## src/rtl/pseudo_spi_rw_engine_pkg.sv

```systemverilog
// Shared types for the pseudo-SPI read/write engine: FSM states, bit-cell phases, mode codes.
package pseudo_spi_rw_engine_pkg;

   // Main controller states.
   typedef enum logic [3:0] {
      StIdle  = 4'd0,
      StAddr  = 4'd1,
      StRead  = 4'd2,
      StLoad  = 4'd3,
      StShift = 4'd4,
      StLatch = 4'd5,
      StWrite = 4'd6,
      StLoop  = 4'd7,
      StDone  = 4'd8
   } state_e;

   // Four ticks per serial bit cell.
   typedef enum logic [1:0] {
      PhT0 = 2'd0,  // data setup
      PhT1 = 2'd1,  // sclk1 high
      PhT2 = 2'd2,  // both clocks low
      PhT3 = 2'd3   // sclk2 high, serial input sampled at its end
   } phase_e;

   localparam logic ModeDump = 1'b0;  // SRAM -> spi_so
   localparam logic ModeLoad = 1'b1;  // spi_si -> SRAM

   // States in which the SRAM is enabled.
   function automatic logic is_sram_state(input state_e s);
      return (s == StRead) || (s == StWrite);
   endfunction

   // States in which the bit-cell clock generator runs.
   function automatic logic is_clk_state(input state_e s);
      return (s == StShift) || (s == StLatch);
   endfunction

endpackage

```

## src/rtl/pseudo_spi_rw_engine_spi_phase_gen.sv

```systemverilog
// Tick divider plus 2-bit phase counter producing the non-overlapping sclk1/sclk2 pair.
module spi_phase_gen
   import pseudo_spi_rw_engine_pkg::*;
#(
   parameter int unsigned DIV_WIDTH = 8
) (
   input  logic                 clk,
   input  logic                 rst_n,
   input  logic                 en,     // next-cycle enable, so outputs drop together with the FSM
   input  logic [DIV_WIDTH-1:0] div,    // tick every div+1 cycles
   output logic                 tick,   // last cycle of the current tick period
   output phase_e               phase,
   output logic                 sclk1,
   output logic                 sclk2
);

   logic [DIV_WIDTH-1:0] cnt_q, cnt_d;
   phase_e               phase_q, phase_d;
   logic                 active_q, active_d;
   logic                 sclk1_q, sclk1_d;
   logic                 sclk2_q, sclk2_d;

   assign tick  = active_q && (cnt_q == div);
   assign phase = phase_q;
   assign sclk1 = sclk1_q;
   assign sclk2 = sclk2_q;

   // Next-state: restart at T0 on the first enabled cycle, then advance one phase per tick.
   always_comb begin
      cnt_d    = cnt_q;
      phase_d  = phase_q;
      active_d = en;
      if (!en || !active_q) begin
         cnt_d   = '0;
         phase_d = PhT0;
      end else if (tick) begin
         cnt_d   = '0;
         phase_d = phase_e'(phase_q + 2'd1);
      end else begin
         cnt_d = cnt_q + 1'b1;
      end
      // Clocks are decoded from the next phase so they come straight out of flops.
      sclk1_d = en && (phase_d == PhT1);
      sclk2_d = en && (phase_d == PhT3);
   end

   // Divider/phase state registers.
   always_ff @(posedge clk or negedge rst_n) begin
      if (!rst_n) begin
         cnt_q    <= '0;
         phase_q  <= PhT0;
         active_q <= 1'b0;
         sclk1_q  <= 1'b0;
         sclk2_q  <= 1'b0;
      end else begin
         cnt_q    <= cnt_d;
         phase_q  <= phase_d;
         active_q <= active_d;
         sclk1_q  <= sclk1_d;
         sclk2_q  <= sclk2_d;
      end
   end

   sclk_no_overlap_a : assert property (@(posedge clk) disable iff (!rst_n) !(sclk1_q && sclk2_q));

endmodule

```

## src/rtl/pseudo_spi_rw_engine.sv

```systemverilog
// Streams data_len words between a single-port SRAM and a two-phase serial link, in either
// direction. All outputs come from flops loaded with values decoded from the next state.
module pseudo_spi_rw_engine
   import pseudo_spi_rw_engine_pkg::*;
#(
   parameter int unsigned DATA_WIDTH = 8,
   parameter int unsigned ADDR_WIDTH = 9,
   parameter int unsigned LEN_WIDTH  = 8,
   parameter int unsigned DIV_WIDTH  = 8
) (
   input  logic                  clk,
   input  logic                  rst_n,
   input  logic                  bgn,
   input  logic                  mode,
   input  logic [ADDR_WIDTH-1:0] addr_bgn,
   input  logic [LEN_WIDTH-1:0]  data_len,
   input  logic [DIV_WIDTH-1:0]  freq_div,
   input  logic [DATA_WIDTH-1:0] pi,
   input  logic                  spi_si,
   output logic                  sclk1,
   output logic                  sclk2,
   output logic                  lat,
   output logic                  spi_so,
   output logic                  cen,
   output logic                  wen,
   output logic [ADDR_WIDTH-1:0] a,
   output logic [DATA_WIDTH-1:0] po,
   output logic                  busy,
   output logic                  done
);

   localparam int unsigned BitCntW = (DATA_WIDTH > 1) ? $clog2(DATA_WIDTH) : 1;
   localparam logic [BitCntW-1:0] LastBit = BitCntW'(DATA_WIDTH - 1);

   state_e                state_q, state_d;
   logic                  mode_q, mode_d;
   logic [DIV_WIDTH-1:0]  div_q, div_d;
   logic [LEN_WIDTH-1:0]  count_q, count_d;
   logic [ADDR_WIDTH-1:0] addr_q, addr_d;
   logic [DATA_WIDTH-1:0] shreg_q, shreg_d;
   logic [BitCntW-1:0]    bit_cnt_q, bit_cnt_d;

   logic                  cen_q, cen_d;
   logic                  wen_q, wen_d;
   logic                  lat_q, lat_d;
   logic                  so_q, so_d;
   logic [DATA_WIDTH-1:0] po_q, po_d;
   logic                  busy_q, busy_d;
   logic                  done_q, done_d;

   logic                  tick;
   phase_e                phase;
   logic                  shift_in;

   spi_phase_gen #(
      .DIV_WIDTH (DIV_WIDTH)
   ) u_phase_gen (
      .clk   (clk),
      .rst_n (rst_n),
      .en    (is_clk_state(state_d)),
      .div   (div_q),
      .tick  (tick),
      .phase (phase),
      .sclk1 (sclk1),
      .sclk2 (sclk2)
   );

   // Dump shifts zeros in behind the outgoing LSB; load fills from the MSB side.
   assign shift_in = (mode_q == ModeLoad) ? spi_si : 1'b0;

   // Controller next-state, transfer counters and shift register.
   always_comb begin
      state_d   = state_q;
      mode_d    = mode_q;
      div_d     = div_q;
      count_d   = count_q;
      addr_d    = addr_q;
      shreg_d   = shreg_q;
      bit_cnt_d = bit_cnt_q;

      unique case (state_q)
         StIdle: begin
            if (bgn) begin
               mode_d    = mode;
               div_d     = freq_div;
               count_d   = data_len;
               addr_d    = addr_bgn;
               bit_cnt_d = '0;
               state_d   = (data_len == '0) ? StDone : StAddr;
            end
         end
         StAddr:  state_d = (mode_q == ModeDump) ? StRead : StShift;
         StRead:  state_d = StLoad;
         StLoad: begin
            shreg_d = pi;
            state_d = StShift;
         end
         StShift: begin
            // A bit cell completes on the tick that ends T3.
            if (tick && (phase == PhT3)) begin
               shreg_d = {shift_in, shreg_q[DATA_WIDTH-1:1]};
               if (bit_cnt_q == LastBit) begin
                  bit_cnt_d = '0;
                  state_d   = StLatch;
               end else begin
                  bit_cnt_d = bit_cnt_q + 1'b1;
               end
            end
         end
         StLatch: begin
            if (tick) begin
               state_d = (mode_q == ModeLoad) ? StWrite : StLoop;
            end
         end
         StWrite: state_d = StLoop;
         StLoop: begin
            addr_d  = addr_q + 1'b1;
            count_d = count_q - 1'b1;
            state_d = (count_q == LEN_WIDTH'(1)) ? StDone : StAddr;
         end
         StDone:  state_d = StDone;
         default: state_d = StIdle;
      endcase

      // bgn is a level enable: dropping it ends DONE and aborts anything in flight.
      if (!bgn) begin
         state_d = StIdle;
      end
      if (state_d == StIdle) begin
         addr_d    = '0;
         bit_cnt_d = '0;
      end
   end

   // Registered outputs decoded from the next state.
   always_comb begin
      cen_d  = !is_sram_state(state_d);
      wen_d  = (state_d != StWrite);
      lat_d  = (state_d == StLatch);
      so_d   = ((state_d == StShift) && (mode_d == ModeDump)) ? shreg_d[0] : 1'b0;
      po_d   = (state_d == StWrite) ? shreg_d : '0;
      busy_d = (state_d != StIdle) && (state_d != StDone);
      done_d = (state_d == StDone);
   end

   // Controller and output registers.
   always_ff @(posedge clk or negedge rst_n) begin
      if (!rst_n) begin
         state_q   <= StIdle;
         mode_q    <= ModeDump;
         div_q     <= '0;
         count_q   <= '0;
         addr_q    <= '0;
         shreg_q   <= '0;
         bit_cnt_q <= '0;
         cen_q     <= 1'b1;
         wen_q     <= 1'b1;
         lat_q     <= 1'b0;
         so_q      <= 1'b0;
         po_q      <= '0;
         busy_q    <= 1'b0;
         done_q    <= 1'b0;
      end else begin
         state_q   <= state_d;
         mode_q    <= mode_d;
         div_q     <= div_d;
         count_q   <= count_d;
         addr_q    <= addr_d;
         shreg_q   <= shreg_d;
         bit_cnt_q <= bit_cnt_d;
         cen_q     <= cen_d;
         wen_q     <= wen_d;
         lat_q     <= lat_d;
         so_q      <= so_d;
         po_q      <= po_d;
         busy_q    <= busy_d;
         done_q    <= done_d;
      end
   end

   assign cen    = cen_q;
   assign wen    = wen_q;
   assign lat    = lat_q;
   assign spi_so = so_q;
   assign a      = addr_q;
   assign po     = po_q;
   assign busy   = busy_q;
   assign done   = done_q;

endmodule

```

## config.mk

```make
export PLATFORM = asap7
export DESIGN_NAME = pseudo_spi_rw_engine
export DESIGN_NICKNAME = d
export VERILOG_FILES = /design/src/rtl/pseudo_spi_rw_engine_pkg.sv /design/src/rtl/pseudo_spi_rw_engine_spi_phase_gen.sv /design/src/rtl/pseudo_spi_rw_engine.sv
export SDC_FILE = /design/constraint.sdc
export NUM_CORES = 1
export LEC_CHECK = 0
export BUFFER_PORTS_ARGS = -buffer_cell BUFx2_ASAP7_75t_R
export CORE_MARGIN = 0.75
export CORE_UTILIZATION = 58
export CORNER = WC
export CTS_CLUSTER_DIAMETER = 8
export DETAILED_ROUTE_END_ITERATION = 16
export HOLD_SLACK_MARGIN = 2.0
export PLACE_DENSITY_LB_ADDON = 0.05
export SYNTH_ARGS = -nofsm -noshare
export SYNTH_HDL_FRONTEND = slang
export SYNTH_SLANG_ARGS = --single-unit
export TNS_END_PERCENT = 10
```

## constraint.sdc

```tcl
# times in ps, capacitances in fF
create_clock -name clk -period 690 [get_ports clk]
set_input_delay 103.5 -clock clk [delete_from_list [all_inputs] [get_ports clk]]
set_output_delay 103.5 -clock clk [all_outputs]
set_load 2 [all_outputs]
```

## asap7_excerpts/config.mk

```make
# From asap7/config.mk (excerpt)
# The design's config.mk overrides what is set with ?=.
export DONT_USE_CELLS          = *x1p*_ASAP7* *xp*_ASAP7*
export DONT_USE_CELLS          += SDF* ICG*
export PLACE_DENSITY ?= 0.60
export MIN_ROUTING_LAYER       ?= M2
export MIN_CLK_ROUTING_LAYER   ?= M4
export MAX_ROUTING_LAYER       ?= M7
```

## asap7_excerpts/tech.lef

```lef
# From asap7/lef/asap7_tech_1x_201209.lef (excerpt)
LAYER M2
  TYPE ROUTING ;
  DIRECTION HORIZONTAL ;
  WIDTH 0.018 ;
  PITCH 0.045 0.036 ;
END M2
LAYER M3
  TYPE ROUTING ;
  DIRECTION VERTICAL ;
  PITCH 0.036 ;
  WIDTH 0.018 ;
END M3
LAYER M4
  TYPE ROUTING ;
  DIRECTION HORIZONTAL ;
  PITCH 0.048 ;
  WIDTH 0.024 ;
END M4
LAYER M5
  TYPE ROUTING ;
  DIRECTION VERTICAL ;
  PITCH 0.048 ;
  WIDTH 0.024 ;
END M5
LAYER M6
  TYPE ROUTING ;
  DIRECTION HORIZONTAL ;
  PITCH 0.064 ;
  WIDTH 0.032 ;
END M6
LAYER M7
  TYPE ROUTING ;
  DIRECTION VERTICAL ;
  PITCH 0.064 ;
  WIDTH 0.032 ;
  TYPE ROUTING ;
  DIRECTION VERTICAL ;
END M7
# From asap7/lef/asap7sc7p5t_28_R_1x_220121a.lef (excerpt)
SITE asap7sc7p5t
  CLASS CORE ;
  SIZE 0.054 BY 0.270 ;
END asap7sc7p5t
```

## asap7_excerpts/setRC.tcl

```tcl
# From asap7/setRC.tcl (excerpt)
# kohm/um and fF/um, for estimates until the routed wires are extracted.
set_layer_rc -layer M2 -resistance 4.62311E-02 -capacitance 1.84542E-01
set_layer_rc -layer M3 -resistance 3.63251E-02 -capacitance 1.53955E-01
set_layer_rc -layer M4 -resistance 2.03083E-02 -capacitance 1.89434E-01
set_layer_rc -layer M5 -resistance 1.93005E-02 -capacitance 1.71593E-01
set_layer_rc -layer M6 -resistance 1.18619E-02 -capacitance 1.76146E-01
set_layer_rc -layer M7 -resistance 1.25311E-02 -capacitance 1.47030E-01
set_wire_rc -signal -resistance 3.23151E-02 -capacitance 1.73323E-01
set_wire_rc -clock -resistance 5.13971E-02 -capacitance 1.44549E-01
```

## asap7_excerpts/cells.lib

```liberty
/* An excerpt, not the whole library; the values are those that the flow read. Cells: for some kinds
   of gate, the type with the most total area after synthesis of run 1. It also covers part of the
   worst setup path after layout of run 1. Some of that path's arcs have their delay table, with
   only the index points near the path's slews and loads. Of an arc's conditions, only those that
   set its delay on the path are kept. Further tables are examples, with their first few index
   points only. Units and nominal conditions, the same in each file, are given once. Other cells,
   attributes and tables are omitted. */
/* asap7/lib/NLDM/asap7sc7p5t_INVBUF_RVT_SS_nldm_220122.lib.gz */
library (asap7sc7p5t_INVBUF_RVT_SS_nldm_211120) {
  delay_model : table_lookup;
  capacitive_load_unit (1,ff);
  leakage_power_unit : "1pW";
  time_unit : "1ps";
  voltage_unit : "1V";
  nom_temperature : 100;
  nom_voltage : 0.63;
  operating_conditions (PVT_0P63V_100C) {
    process : 1;
    temperature : 100;
    voltage : 0.63;
  }
  cell (INVx1_ASAP7_75t_R) {
    area : 0.04374;
    leakage_power () {
      value : 707.158;
    }
    pin (Y) {
      direction : output;
      function : "!A";
      max_capacitance : 46.08;
    }
    pin (A) {
      direction : input;
      capacitance : 0.578766;
    }
  }
}
/* asap7/lib/NLDM/asap7sc7p5t_OA_RVT_SS_nldm_211120.lib.gz */
library (asap7sc7p5t_OA_RVT_SS_nldm_211120) {
  lu_table_template (delay_template_7x7_x1) {
    variable_1 : input_net_transition;
    variable_2 : total_output_net_capacitance;
  }
  cell (OA21x2_ASAP7_75t_R) {
    area : 0.10206;
    leakage_power () {
      value : 2495.68;
    }
    pin (Y) {
      direction : output;
      function : "(A1 * B) + (A2 * B)";
      max_capacitance : 92.16;
    }
    pin (A1) {
      direction : input;
      capacitance : 0.513005;
    }
    pin (A2) {
      direction : input;
      capacitance : 0.542924;
    }
    pin (B) {
      direction : input;
      capacitance : 0.531608;
    }
  }
  cell (OAI21x1_ASAP7_75t_R) {
    area : 0.11664;
    pin (Y) {
      direction : output;
      function : "(!A1 * !A2) + (!B)";
      max_capacitance : 46.08;
      timing () {
        related_pin : "A1";
        timing_sense : negative_unate;
        timing_type : combinational;
        cell_rise (delay_template_7x7_x1) {
          index_1 ("80, 160");
          index_2 ("1.44, 2.88, 5.76");
          values ( \
            "39.0261, 51.4414, 71.398", \
            "50.5657, 66.8712, 93.0214" \
          );
        }
      }
    }
    pin (A1) {
      direction : input;
      capacitance : 1.02824;
    }
    pin (A2) {
      direction : input;
      capacitance : 0.874367;
    }
    pin (B) {
      direction : input;
      capacitance : 1.16756;
    }
  }
}
/* asap7/lib/NLDM/asap7sc7p5t_SEQ_RVT_SS_nldm_220123.lib */
library (asap7sc7p5t_SEQ_RVT_SS_nldm_220123) {
  lu_table_template (delay_template_7x7) {
    variable_1 : input_net_transition;
    variable_2 : total_output_net_capacitance;
  }
  power_lut_template (passive_power_template_7x1) {
    variable_1 : input_transition_time;
  }
  cell (DFFASRHQNx1_ASAP7_75t_R) {
    area : 0.37908;
    leakage_power () {
      value : 4004.39;
    }
    pin (QN) {
      direction : output;
      function : "IQN";
      max_capacitance : 46.08;
      timing () {
        related_pin : "CLK";
        timing_sense : non_unate;
        timing_type : rising_edge;
        cell_fall (delay_template_7x7) {
          index_1 ("20, 40, 80, 160");
          index_2 ("2.88, 5.76, 11.52");
          values ( \
            "109.433, 129.978, 162.66", \
            "116.347, 136.878, 169.595", \
            "127.4, 147.952, 180.674", \
            "143.06, 163.615, 196.357" \
          );
        }
      }
    }
    pin (CLK) {
      direction : input;
      capacitance : 0.433982;
      internal_power () {
        when : "(!D * !RESETN * !SETN * !QN)";
        rise_power (passive_power_template_7x1) {
          index_1 ("5, 10");
          values ( \
            "0.212268, 0.210696" \
          );
        }
      }
    }
    pin (D) {
      direction : input;
      capacitance : 0.527811;
    }
    pin (RESETN) {
      direction : input;
      capacitance : 0.704025;
    }
    pin (SETN) {
      direction : input;
      capacitance : 1.02641;
    }
    ff (IQN,IQNN) {
      clear : "!SETN";
      clocked_on : "CLK";
      next_state : "!D";
      preset : "!RESETN";
    }
  }
}
/* asap7/lib/NLDM/asap7sc7p5t_SIMPLE_RVT_SS_nldm_211120.lib.gz */
library (asap7sc7p5t_SIMPLE_RVT_SS_nldm_211120) {
  lu_table_template (delay_template_7x7_x1) {
    variable_1 : input_net_transition;
    variable_2 : total_output_net_capacitance;
  }
  power_lut_template (power_template_7x7_x1) {
    variable_1 : input_transition_time;
    variable_2 : total_output_net_capacitance;
  }
  cell (AND2x2_ASAP7_75t_R) {
    area : 0.08748;
    leakage_power () {
      value : 2258.46;
    }
    pin (Y) {
      direction : output;
      function : "(A * B)";
      max_capacitance : 92.16;
      internal_power () {
        related_pin : "B";
        rise_power (power_template_7x7_x1) {
          index_1 ("5, 10");
          index_2 ("1.44, 2.88");
          values ( \
            "0.138848, 0.144898", \
            "0.13715, 0.142799" \
          );
        }
      }
    }
    pin (A) {
      direction : input;
      capacitance : 0.447496;
    }
    pin (B) {
      direction : input;
      capacitance : 0.490388;
    }
  }
  cell (AND5x1_ASAP7_75t_R) {
    area : 0.11664;
    pin (Y) {
      direction : output;
      function : "(A * B * C * D * E)";
      max_capacitance : 368.64;
      timing () {
        related_pin : "B";
        timing_sense : positive_unate;
        timing_type : combinational;
        cell_rise (delay_template_7x7_x1) {
          index_1 ("40, 80");
          index_2 ("5.76, 11.52");
          values ( \
            "95.0646, 132.838", \
            "103.938, 141.73" \
          );
        }
      }
    }
    pin (A) {
      direction : input;
      capacitance : 0.481024;
    }
    pin (B) {
      direction : input;
      capacitance : 0.433086;
    }
    pin (C) {
      direction : input;
      capacitance : 0.431762;
    }
    pin (D) {
      direction : input;
      capacitance : 0.431474;
    }
    pin (E) {
      direction : input;
      capacitance : 0.469494;
    }
  }
  cell (XOR2x1_ASAP7_75t_R) {
    area : 0.17496;
    pin (Y) {
      direction : output;
      function : "(A * !B) + (!A * B)";
      max_capacitance : 46.08;
      timing () {
        related_pin : "A";
        timing_sense : positive_unate;
        timing_type : combinational;
        when : "!B";
        cell_fall (delay_template_7x7_x1) {
          index_1 ("40, 80");
          index_2 ("0.72, 1.44");
          values ( \
            "43.2839, 46.3489", \
            "51.2158, 54.4366" \
          );
        }
      }
    }
    pin (A) {
      direction : input;
      capacitance : 1.40758;
    }
    pin (B) {
      direction : input;
      capacitance : 1.41527;
    }
  }
}
```

* The excerpt's cells in the synthesized netlist of run 1
** Cells by type
- DFFASRHQNx1 :: number 67, area of all instances 25.398 um^2
- AND2x2 :: number 38, area of all instances 3.324 um^2
- INVx1 :: number 55, area of all instances 2.406 um^2
- OA21x2 :: number 20, area of all instances 2.041 um^2
- OAI21x1 :: number 8, area of all instances 0.933 um^2
- XOR2x1 :: number 2, area of all instances 0.350 um^2
- AND5x1 :: number 2, area of all instances 0.233 um^2
- types not in the excerpt (33) :: number 174, area of all instances 18.356 um^2
- all cells :: number 366, area of all instances 53.042 um^2

* Cell delays on the worst setup path of the routed design of run 1
With extracted wires. A load is pins plus wire; the timer also models wire resistance, so a delay can differ from the table's value at that load.
** Start of the path
- Kind :: register to register
- Clock arrival at the launching flip-flop :: 94.4 ps
** Arcs
- DFFASRHQNx1 :: pins CLK->QN, transitions rise->fall, wire delay to the input 0.0 ps, input slew 51.2 ps, fanout 4, output load 3.73 fF, arc delay 125.4 ps
- XOR2x1 :: pins A->Y, transitions fall->fall, wire delay to the input 0.2 ps, input slew 69.7 ps, fanout 1, output load 0.56 fF, arc delay 48.5 ps
- OR3x1 :: pins B->Y, transitions fall->fall, wire delay to the input 0.0 ps, input slew 24.4 ps, fanout 2, output load 2.31 fF, arc delay 57.3 ps
- OR3x1 :: pins A->Y, transitions fall->fall, wire delay to the input 0.5 ps, input slew 35.6 ps, fanout 9, output load 7.21 fF, arc delay 84.3 ps
- OAI21x1 :: pins A1->Y, transitions fall->rise, wire delay to the input 1.0 ps, input slew 85.7 ps, fanout 3, output load 2.47 fF, arc delay 48.9 ps
- AND5x1 :: pins B->Y, transitions rise->rise, wire delay to the input 0.1 ps, input slew 62.0 ps, fanout 9, output load 5.70 fF, arc delay 99.1 ps
- OA21x2 :: pins B->Y, transitions rise->rise, wire delay to the input 1.0 ps, input slew 96.9 ps, fanout 1, output load 0.64 fF, arc delay 47.6 ps
** At the end point
- Arrival :: 608.3 ps
- Data required time :: 754.5 ps
- Path slack :: 146.1 ps

==> flow_metrics.env, run 1 <==
export IMPL_ys_types=40
export IMPL_via_per_inst=6.75
export IMPL_cts_max_level=3
export IMPL_arrival_ps=608
export IMPL_synth_fa_ha_area_frac=0
export IMPL_final_cells=561
export IMPL_cap_violations=0
export IMPL_cts_buffers=9
export IMPL_cp_slowest_cell="DFFASRHQNx1"
export IMPL_peakVddDrop_mv=1.75
export IMPL_synth_flop_cell="DFFASRHQNx1"
export IMPL_hold_worst_slack_ps=29.9
export IMPL_place_congestion=0.579
export IMPL_synth_xor_area_frac=0.0247
export IMPL_synth_compound_area_frac=0.198
export IMPL_finalSetupTns_ps=0
export IMPL_cpMostUsedCell="OR3x1"
export IMPL_grt_pass1_vias=3506
export IMPL_ff2ff_path_depth=6
export IMPL_clk_pin_slew_ps=51
export IMPL_ctsResizeCount=0
export IMPL_dr_pass1_iters=4
export IMPL_dieHeight_um=11.1
export IMPL_finish_instance_area_um2=62.3
export IMPL_die_w_um=11.1
export IMPL_insertion_delay_ps=97
export IMPL_dp_hpwl_um=707
export IMPL_required_ps=754
export IMPL_skew_ps=11.4
export IMPL_coreArea_um2=89.8
export IMPL_power_frac_seq=0.417
export IMPL_postCtsHoldBufs=0
export IMPL_track_usage=0.0978
export IMPL_min_period_ps=544
export IMPL_num_rows=35
export IMPL_antenna_left=0
export IMPL_async_flop_share=1.00
export IMPL_crit_cells=6
export IMPL_hold_class="input port to flop"
export IMPL_placed_cells=545
export IMPL_clockBufferDepth=2
export IMPL_final_nets=524
export IMPL_cp_top_family="simple AND/OR/NAND/NOR gates"
export IMPL_power_frac_comb=0.402
export IMPL_max_freq_mhz=1840
export IMPL_diodes=0
export IMPL_p_int_uw=184
export IMPL_synth_seq_cells=67
export IMPL_die_area_um2=122
export IMPL_timing_hold_violations_final=0
export IMPL_ioPinCount=63
export IMPL_sw_frac_of_total=0.379
export IMPL_synthToLayoutAreaGrowth_pct=17.4
export IMPL_pwr_share_clk=0.181
export IMPL_leakagePower_uw=0.597
export IMPL_worstSetupEndpointType="flop"
export IMPL_root_buffer="BUFx2"
export IMPL_yosys_area_share_simple=0.216
export IMPL_grt_max_degree=52
export IMPL_cts_setup_buffers=0
export IMPL_ys_seq_area_frac=0.479
export IMPL_grt_pass1_wl_um=1560
export IMPL_slowest_delay_ps=125
export IMPL_setup_viol=0
export IMPL_slew_headroom=0.249
export IMPL_dpl_cell_area_um2=60.9
export IMPL_rsz0062_at_grt="false"
export IMPL_cts_tree="done"
export IMPL_drc=0
export IMPL_n_fill_cell=509
export IMPL_status="finished clean"
export IMPL_drive_gt1_frac=0.336
export IMPL_num_vias=3787
export IMPL_synthCells=366
export IMPL_overflow=0
export IMPL_worst_path_buf_inv=0
export IMPL_synth_comb_area_leader="simple AND/OR/NAND/NOR gates"
export IMPL_yosys_warnings=1
export IMPL_io_buffers=62
export IMPL_wl_um=939
export IMPL_numClockSinks=67
export IMPL_netlist_area_um2=53.0
export IMPL_path_cells="XOR2x1 -> OR3x1 -> OR3x1 -> OAI21x1 -> AND5x1 -> OA21x2"
export IMPL_hold_depth=2
export IMPL_crit_type="flop to flop"
export IMPL_wl_per_cell_um=1.67
export IMPL_drv_slew=0
export IMPL_initialDrtViolationCount=160
export IMPL_worst_pin_slew_ps=240
export IMPL_power_density_nw_per_um2=4770
export IMPL_p_switching_uw=113
export IMPL_crit_path_start_kind="flop"
export IMPL_avgSynthCellArea_um2=0.145
export IMPL_worstPathMaxFanout=9
export IMPL_start_util=0.591
export IMPL_period_share=0.788
[power by group through the flow]
stage                     clock network (uW)  logic (uW)  registers (uW)
after floorplan                            0         110             122
after global placement                     0         118             126
after detailed placement                   0         119             126
after CTS                               54.3         119             124
after global routing                    57.4         126             126
final                                   53.8         119             124
[worst reg2reg max path, stage delays in order (launching register included)]
cell	delay, ps
DFFASRHQNx1	125
XOR2x1	49
OR3x1	57
OR3x1	85
OAI21x1	50
AND5x1	99
OA21x2	49
[layout by cell type, fill, tap and decap left out, drive strengths merged, types with 13 or more instances in the layout]
cell type | Yosys | final
AO221 | 14 | 14
INV | 56 | 59
AO21 | 21 | 21
AND3 | 21 | 21
OA21 | 20 | 20
NAND2 | 13 | 13
AND2 | 38 | 38
BUF | 22 | 78
OR3 | 17 | 17
TIEHI | 1 | 67
DFFASRHQN | 67 | 67
[final timing paths]
kind	from	end	slack (ps)
worst max-delay path	u_phase_gen.cnt_q[3]	po[7]	146
worst min register to register	shreg_q[7]	shreg_q[6]	106
max in group asynchronous	rst_n	a[1]	467
worst max register to register	u_phase_gen.cnt_q[3]	po[7]	146
min in group asynchronous	rst_n	po[5]	32
worst min-delay path	freq_div[6]	div_q[6]	30
[sequential cells by signal, indices dropped and copies added, names as in the netlist]
signal / count
a: 9
bit_cnt_q: 3
busy: 1
cen: 1
count_q: 8
div_q: 8
done: 1
lat: 1
mode_q: 1
po: 8
shreg_q: 8
spi_so: 1
state_q: 3
u_phase_gen.active_q: 1
u_phase_gen.cnt_q: 8
u_phase_gen.phase: 2
u_phase_gen.sclk1: 1
u_phase_gen.sclk2: 1
wen: 1
[logic make-up (layout without fill, tap and decap cells)]
kind of cell    count (synthesis)  in the layout
compound gates                 89             89
xor+xnor                        8              8
buf+inv                        78            137
flops                          67             67
other cells                     1             67
simple gates                  123            123
[metal layers]
metal	track usage	vias to the layer above	wire length (um)	share of wire
M5	0.0297	0	29	0.031
M4	0.0280	46	102	0.11
M1	-	1420	-	-
M6	0	0	0	0
M2	0.226	2051	338	0.36
M7	0	-	0	0
M3	0.197	270	468	0.50
[layout make-up]
| cell class | count | area [um2] | share of cell area |
|---|---|---|---|
| clock buffer | 13 | 1.18 | 0.0190 |
| clock inverter | 3 | 0.248 | 0.00398 |
| inverter | 56 | 2.46 | 0.0396 |
| multi-input combinational | 220 | 23.3 | 0.374 |
| sequential | 67 | 25.4 | 0.408 |
| tap | 70 | 2.04 | 0.0328 |
| tie | 67 | 2.93 | 0.0471 |
| timing repair buffer | 65 | 4.75 | 0.0763 |
[cells in the mapped netlist (2+ instances only)]
master	instances	area, um2
AND3x1	21	1.84
OR4x1	6	0.612
AND4x1	6	0.612
BUFx2	16	1.17
AO32x1	6	0.700
XNOR2x2	2	0.321
AOI21x1	3	0.350
XOR2x2	4	0.642
OAI22x1	2	0.292
NAND2x1	13	1.14
OA21x2	20	2.04
INVx1	55	2.41
OA211x2	2	0.233
NOR2x1	7	0.612
DFFASRHQNx1	67	25.4
BUFx6f	3	0.437
OR3x1	17	1.49
AND5x1	2	0.233
AO221x1	8	1.17
XOR2x1	2	0.350
AOI211x1	3	0.525
OAI21x1	8	0.933
AO221x2	6	0.962
BUFx3	3	0.262
OR2x2	4	0.350
NOR3x1	3	0.481
OR4x2	2	0.233
AO22x1	6	0.787
AO21x1	21	1.84
AND2x2	38	3.32
[per-stage QoR]
step | util | total power (uW) | setup slack [ps]
2_1_floorplan | - | 232 | 185
3_3_place_gp | 0.678 | 244 | 166
3_5_place_dp | 0.678 | 244 | 160
4_1_cts | 0.694 | 297 | 146
5_1_grt | 0.694 | 309 | 128
6_report | 0.694 | 297 | 146
Power figures use the tool's default switching activity.
==> inputs of run 2 (changes only) <==
==> constraint.sdc (replaced) <==
# times in ps, capacitances in fF
create_clock -name clk -period 520 [get_ports clk]
set_input_delay 78 -clock clk [delete_from_list [all_inputs] [get_ports clk]]
set_output_delay 78 -clock clk [all_outputs]
set_load 2 [all_outputs]
==> run 2 against run 1 <==
Effect of this change: combinational power rose by 42%; design area rose by 2.4%; first-iteration DRC count fell by 4.4%; cell count rose by 2.9%; wire length rose by 3.5%; flip-flop and latch count did not move; sequential share of layout area fell by 0.97 points; clock skew fell by 1.6 ps; non-clock buffer count rose by 18; critical path type unchanged; critical endpoint is now u_phase_gen.phase[1].
==> flow_metrics.env, run 2 (synthesized netlist as in run 1, its figures left out) <==
export IMPL_drv_slew=0
export IMPL_slew_headroom=0.284
export IMPL_final_nets=542
export IMPL_worst_pin_slew_ps=229
export IMPL_final_cells=577
export IMPL_antenna_left=0
export IMPL_final_common_cell="BUFx2"
export IMPL_grt_pass1_vias=3748
export IMPL_dr_pass1_iters=4
export IMPL_p_switching_uw=150
export IMPL_crit_path_start_kind="flop"
export IMPL_path_cells="XOR2x2 -> OR3x1 -> OR3x1 -> BUFx2 -> OR3x1 -> XNOR2x2 -> AND3x1"
export IMPL_clk_pin_slew_ps=49
export IMPL_leakagePower_uw=0.625
export IMPL_cp_top_family="simple AND/OR/NAND/NOR gates"
export IMPL_placed_cells=561
export IMPL_arrival_ps=575
export IMPL_numClockSinks=67
export IMPL_diodes=0
export IMPL_coreArea_um2=89.8
export IMPL_setup_viol=0
export IMPL_wl_per_cell_um=1.68
export IMPL_skew_ps=9.84
export IMPL_r2r_slack_ps=14
export IMPL_cpMostUsedCell="OR3x1"
export IMPL_wl_um=972
export IMPL_cap_violations=0
export IMPL_peakVddDrop_mv=2.22
export IMPL_die_area_um2=122
export IMPL_via_per_inst=6.70
export IMPL_cp_slowest_cell="DFFASRHQNx1"
export IMPL_synthToLayoutAreaGrowth_pct=20.3
export IMPL_power_density_nw_per_um2=6320
export IMPL_ioPinCount=63
export IMPL_num_rows=35
export IMPL_die_w_um=11.1
export IMPL_dieHeight_um=11.1
export IMPL_start_util=0.591
export IMPL_required_ps=589
export IMPL_worstSetupEndpointType="flop"
export IMPL_track_usage=0.101
export IMPL_dp_hpwl_um=756
export IMPL_min_period_ps=506
export IMPL_cts_buffers=9
export IMPL_ff2ff_path_depth=7
export IMPL_period_share=0.973
export IMPL_initialDrtViolationCount=153
export IMPL_cts_max_level=3
export IMPL_worstReg2RegEnd="u_phase_gen.phase[1]"
export IMPL_power_frac_comb=0.418
export IMPL_io_buffers=62
export IMPL_finalSetupTns_ps=0
export IMPL_num_vias=3866
export IMPL_worst_path_buf_inv=1
export IMPL_insertion_delay_ps=95
export IMPL_worstPathMaxFanout=7
export IMPL_overflow=0
export IMPL_hold_class="input port to async pin"
export IMPL_p_int_uw=253
export IMPL_drc=0
export IMPL_sw_frac_of_total=0.371
export IMPL_root_buffer="BUFx2"
export IMPL_n_fill_cell=507
export IMPL_slowest_delay_ps=117
export IMPL_final_cell_mix="BUFx2 (89), DFFASRHQNx1 (67), TIEHIx1 (67)"
export IMPL_largest_register_ffs=9
export IMPL_cts_setup_buffers=0
export IMPL_worstReg2RegStart="u_phase_gen.cnt_q[6]"
export IMPL_rsz0062_at_grt="false"
export IMPL_cts_tree="done"
export IMPL_pwr_share_clk=0.179
export IMPL_grt_max_degree=49
export IMPL_drive_gt1_frac=0.359
export IMPL_timing_hold_violations_final=0
export IMPL_clockBufferDepth=2
export IMPL_place_congestion=0.584
export IMPL_status="finished clean"
export IMPL_max_freq_mhz=1980
export IMPL_power_frac_seq=0.403
export IMPL_grt_pass1_wl_um=1630
export IMPL_crit_type="flop to flop"
run 2: how the worst max path moves through the flow:
stage,to,cells past startpoint,slack [ps],start
floorplan,spi_so,9,15,u_phase_gen.cnt_q[3]
global placement,wen,6,31,div_q[3]
detailed placement,wen,6,22,u_phase_gen.cnt_q[6]
CTS,wen,6,10,u_phase_gen.cnt_q[6]
global route,u_phase_gen.phase[1],7,1,u_phase_gen.cnt_q[6]
finish,u_phase_gen.phase[1],7,14,u_phase_gen.cnt_q[6]
run 2: metal layers:
| metal | wire (um) | track usage | up-vias |
|---|---|---|---|
| M1 | - | - | 1455 |
| M2 | 354 | 0.225 | 2138 |
| M3 | 490 | 0.211 | 228 |
| M5 | 33 | 0.0325 | 0 |
| M4 | 94 | 0.0263 | 45 |
| M6 | 0 | 0 | 0 |
| M7 | 0 | 0 | - |
run 2: power groups by stage:
stage          sequential, uW  combinational (uW)  clock [uW]
2_1_floorplan             162                 146           0
3_3_place_gp              165                 166           0
3_5_place_dp              165                 167           0
4_1_cts                   162                 168        72.2
5_1_grt                   164                 178        75.6
6_report                  162                 169        72.2
run 2: cell type report:
cell class | instances | area (um2) | area share
timing repair buffer | 83 | 6.14 | 0.0962
tie | 67 | 2.93 | 0.0459
tap | 70 | 2.04 | 0.0320
multi-input combinational | 220 | 23.4 | 0.367
clock inverter | 1 | 0.0729 | 0.00114
inverter | 56 | 2.46 | 0.0386
clock buffer | 13 | 1.31 | 0.0206
sequential | 67 | 25.4 | 0.398
run 2: repair_timing:
item                                    CTS  global route
endpoints found under the setup margin    0             9
hold buffers                              0             2
resized for setup                         0             1
endpoints found under the hold margin     0             2
run 2: per-stage QoR:
stage               instance area (um2)   util  hold slack (ps)  setup slack (ps)  power (uW)
detailed placement                 62.1  0.691              109              21.8         332
CTS                                63.5  0.707             4.69              10.4         402
floorplan                          55.9      -             35.2              14.8         308
global placement                   62.1  0.691              104              30.9         330
global route                       63.8  0.710             3.04              1.40         418
finish                             63.8  0.710             6.16              14.0         403
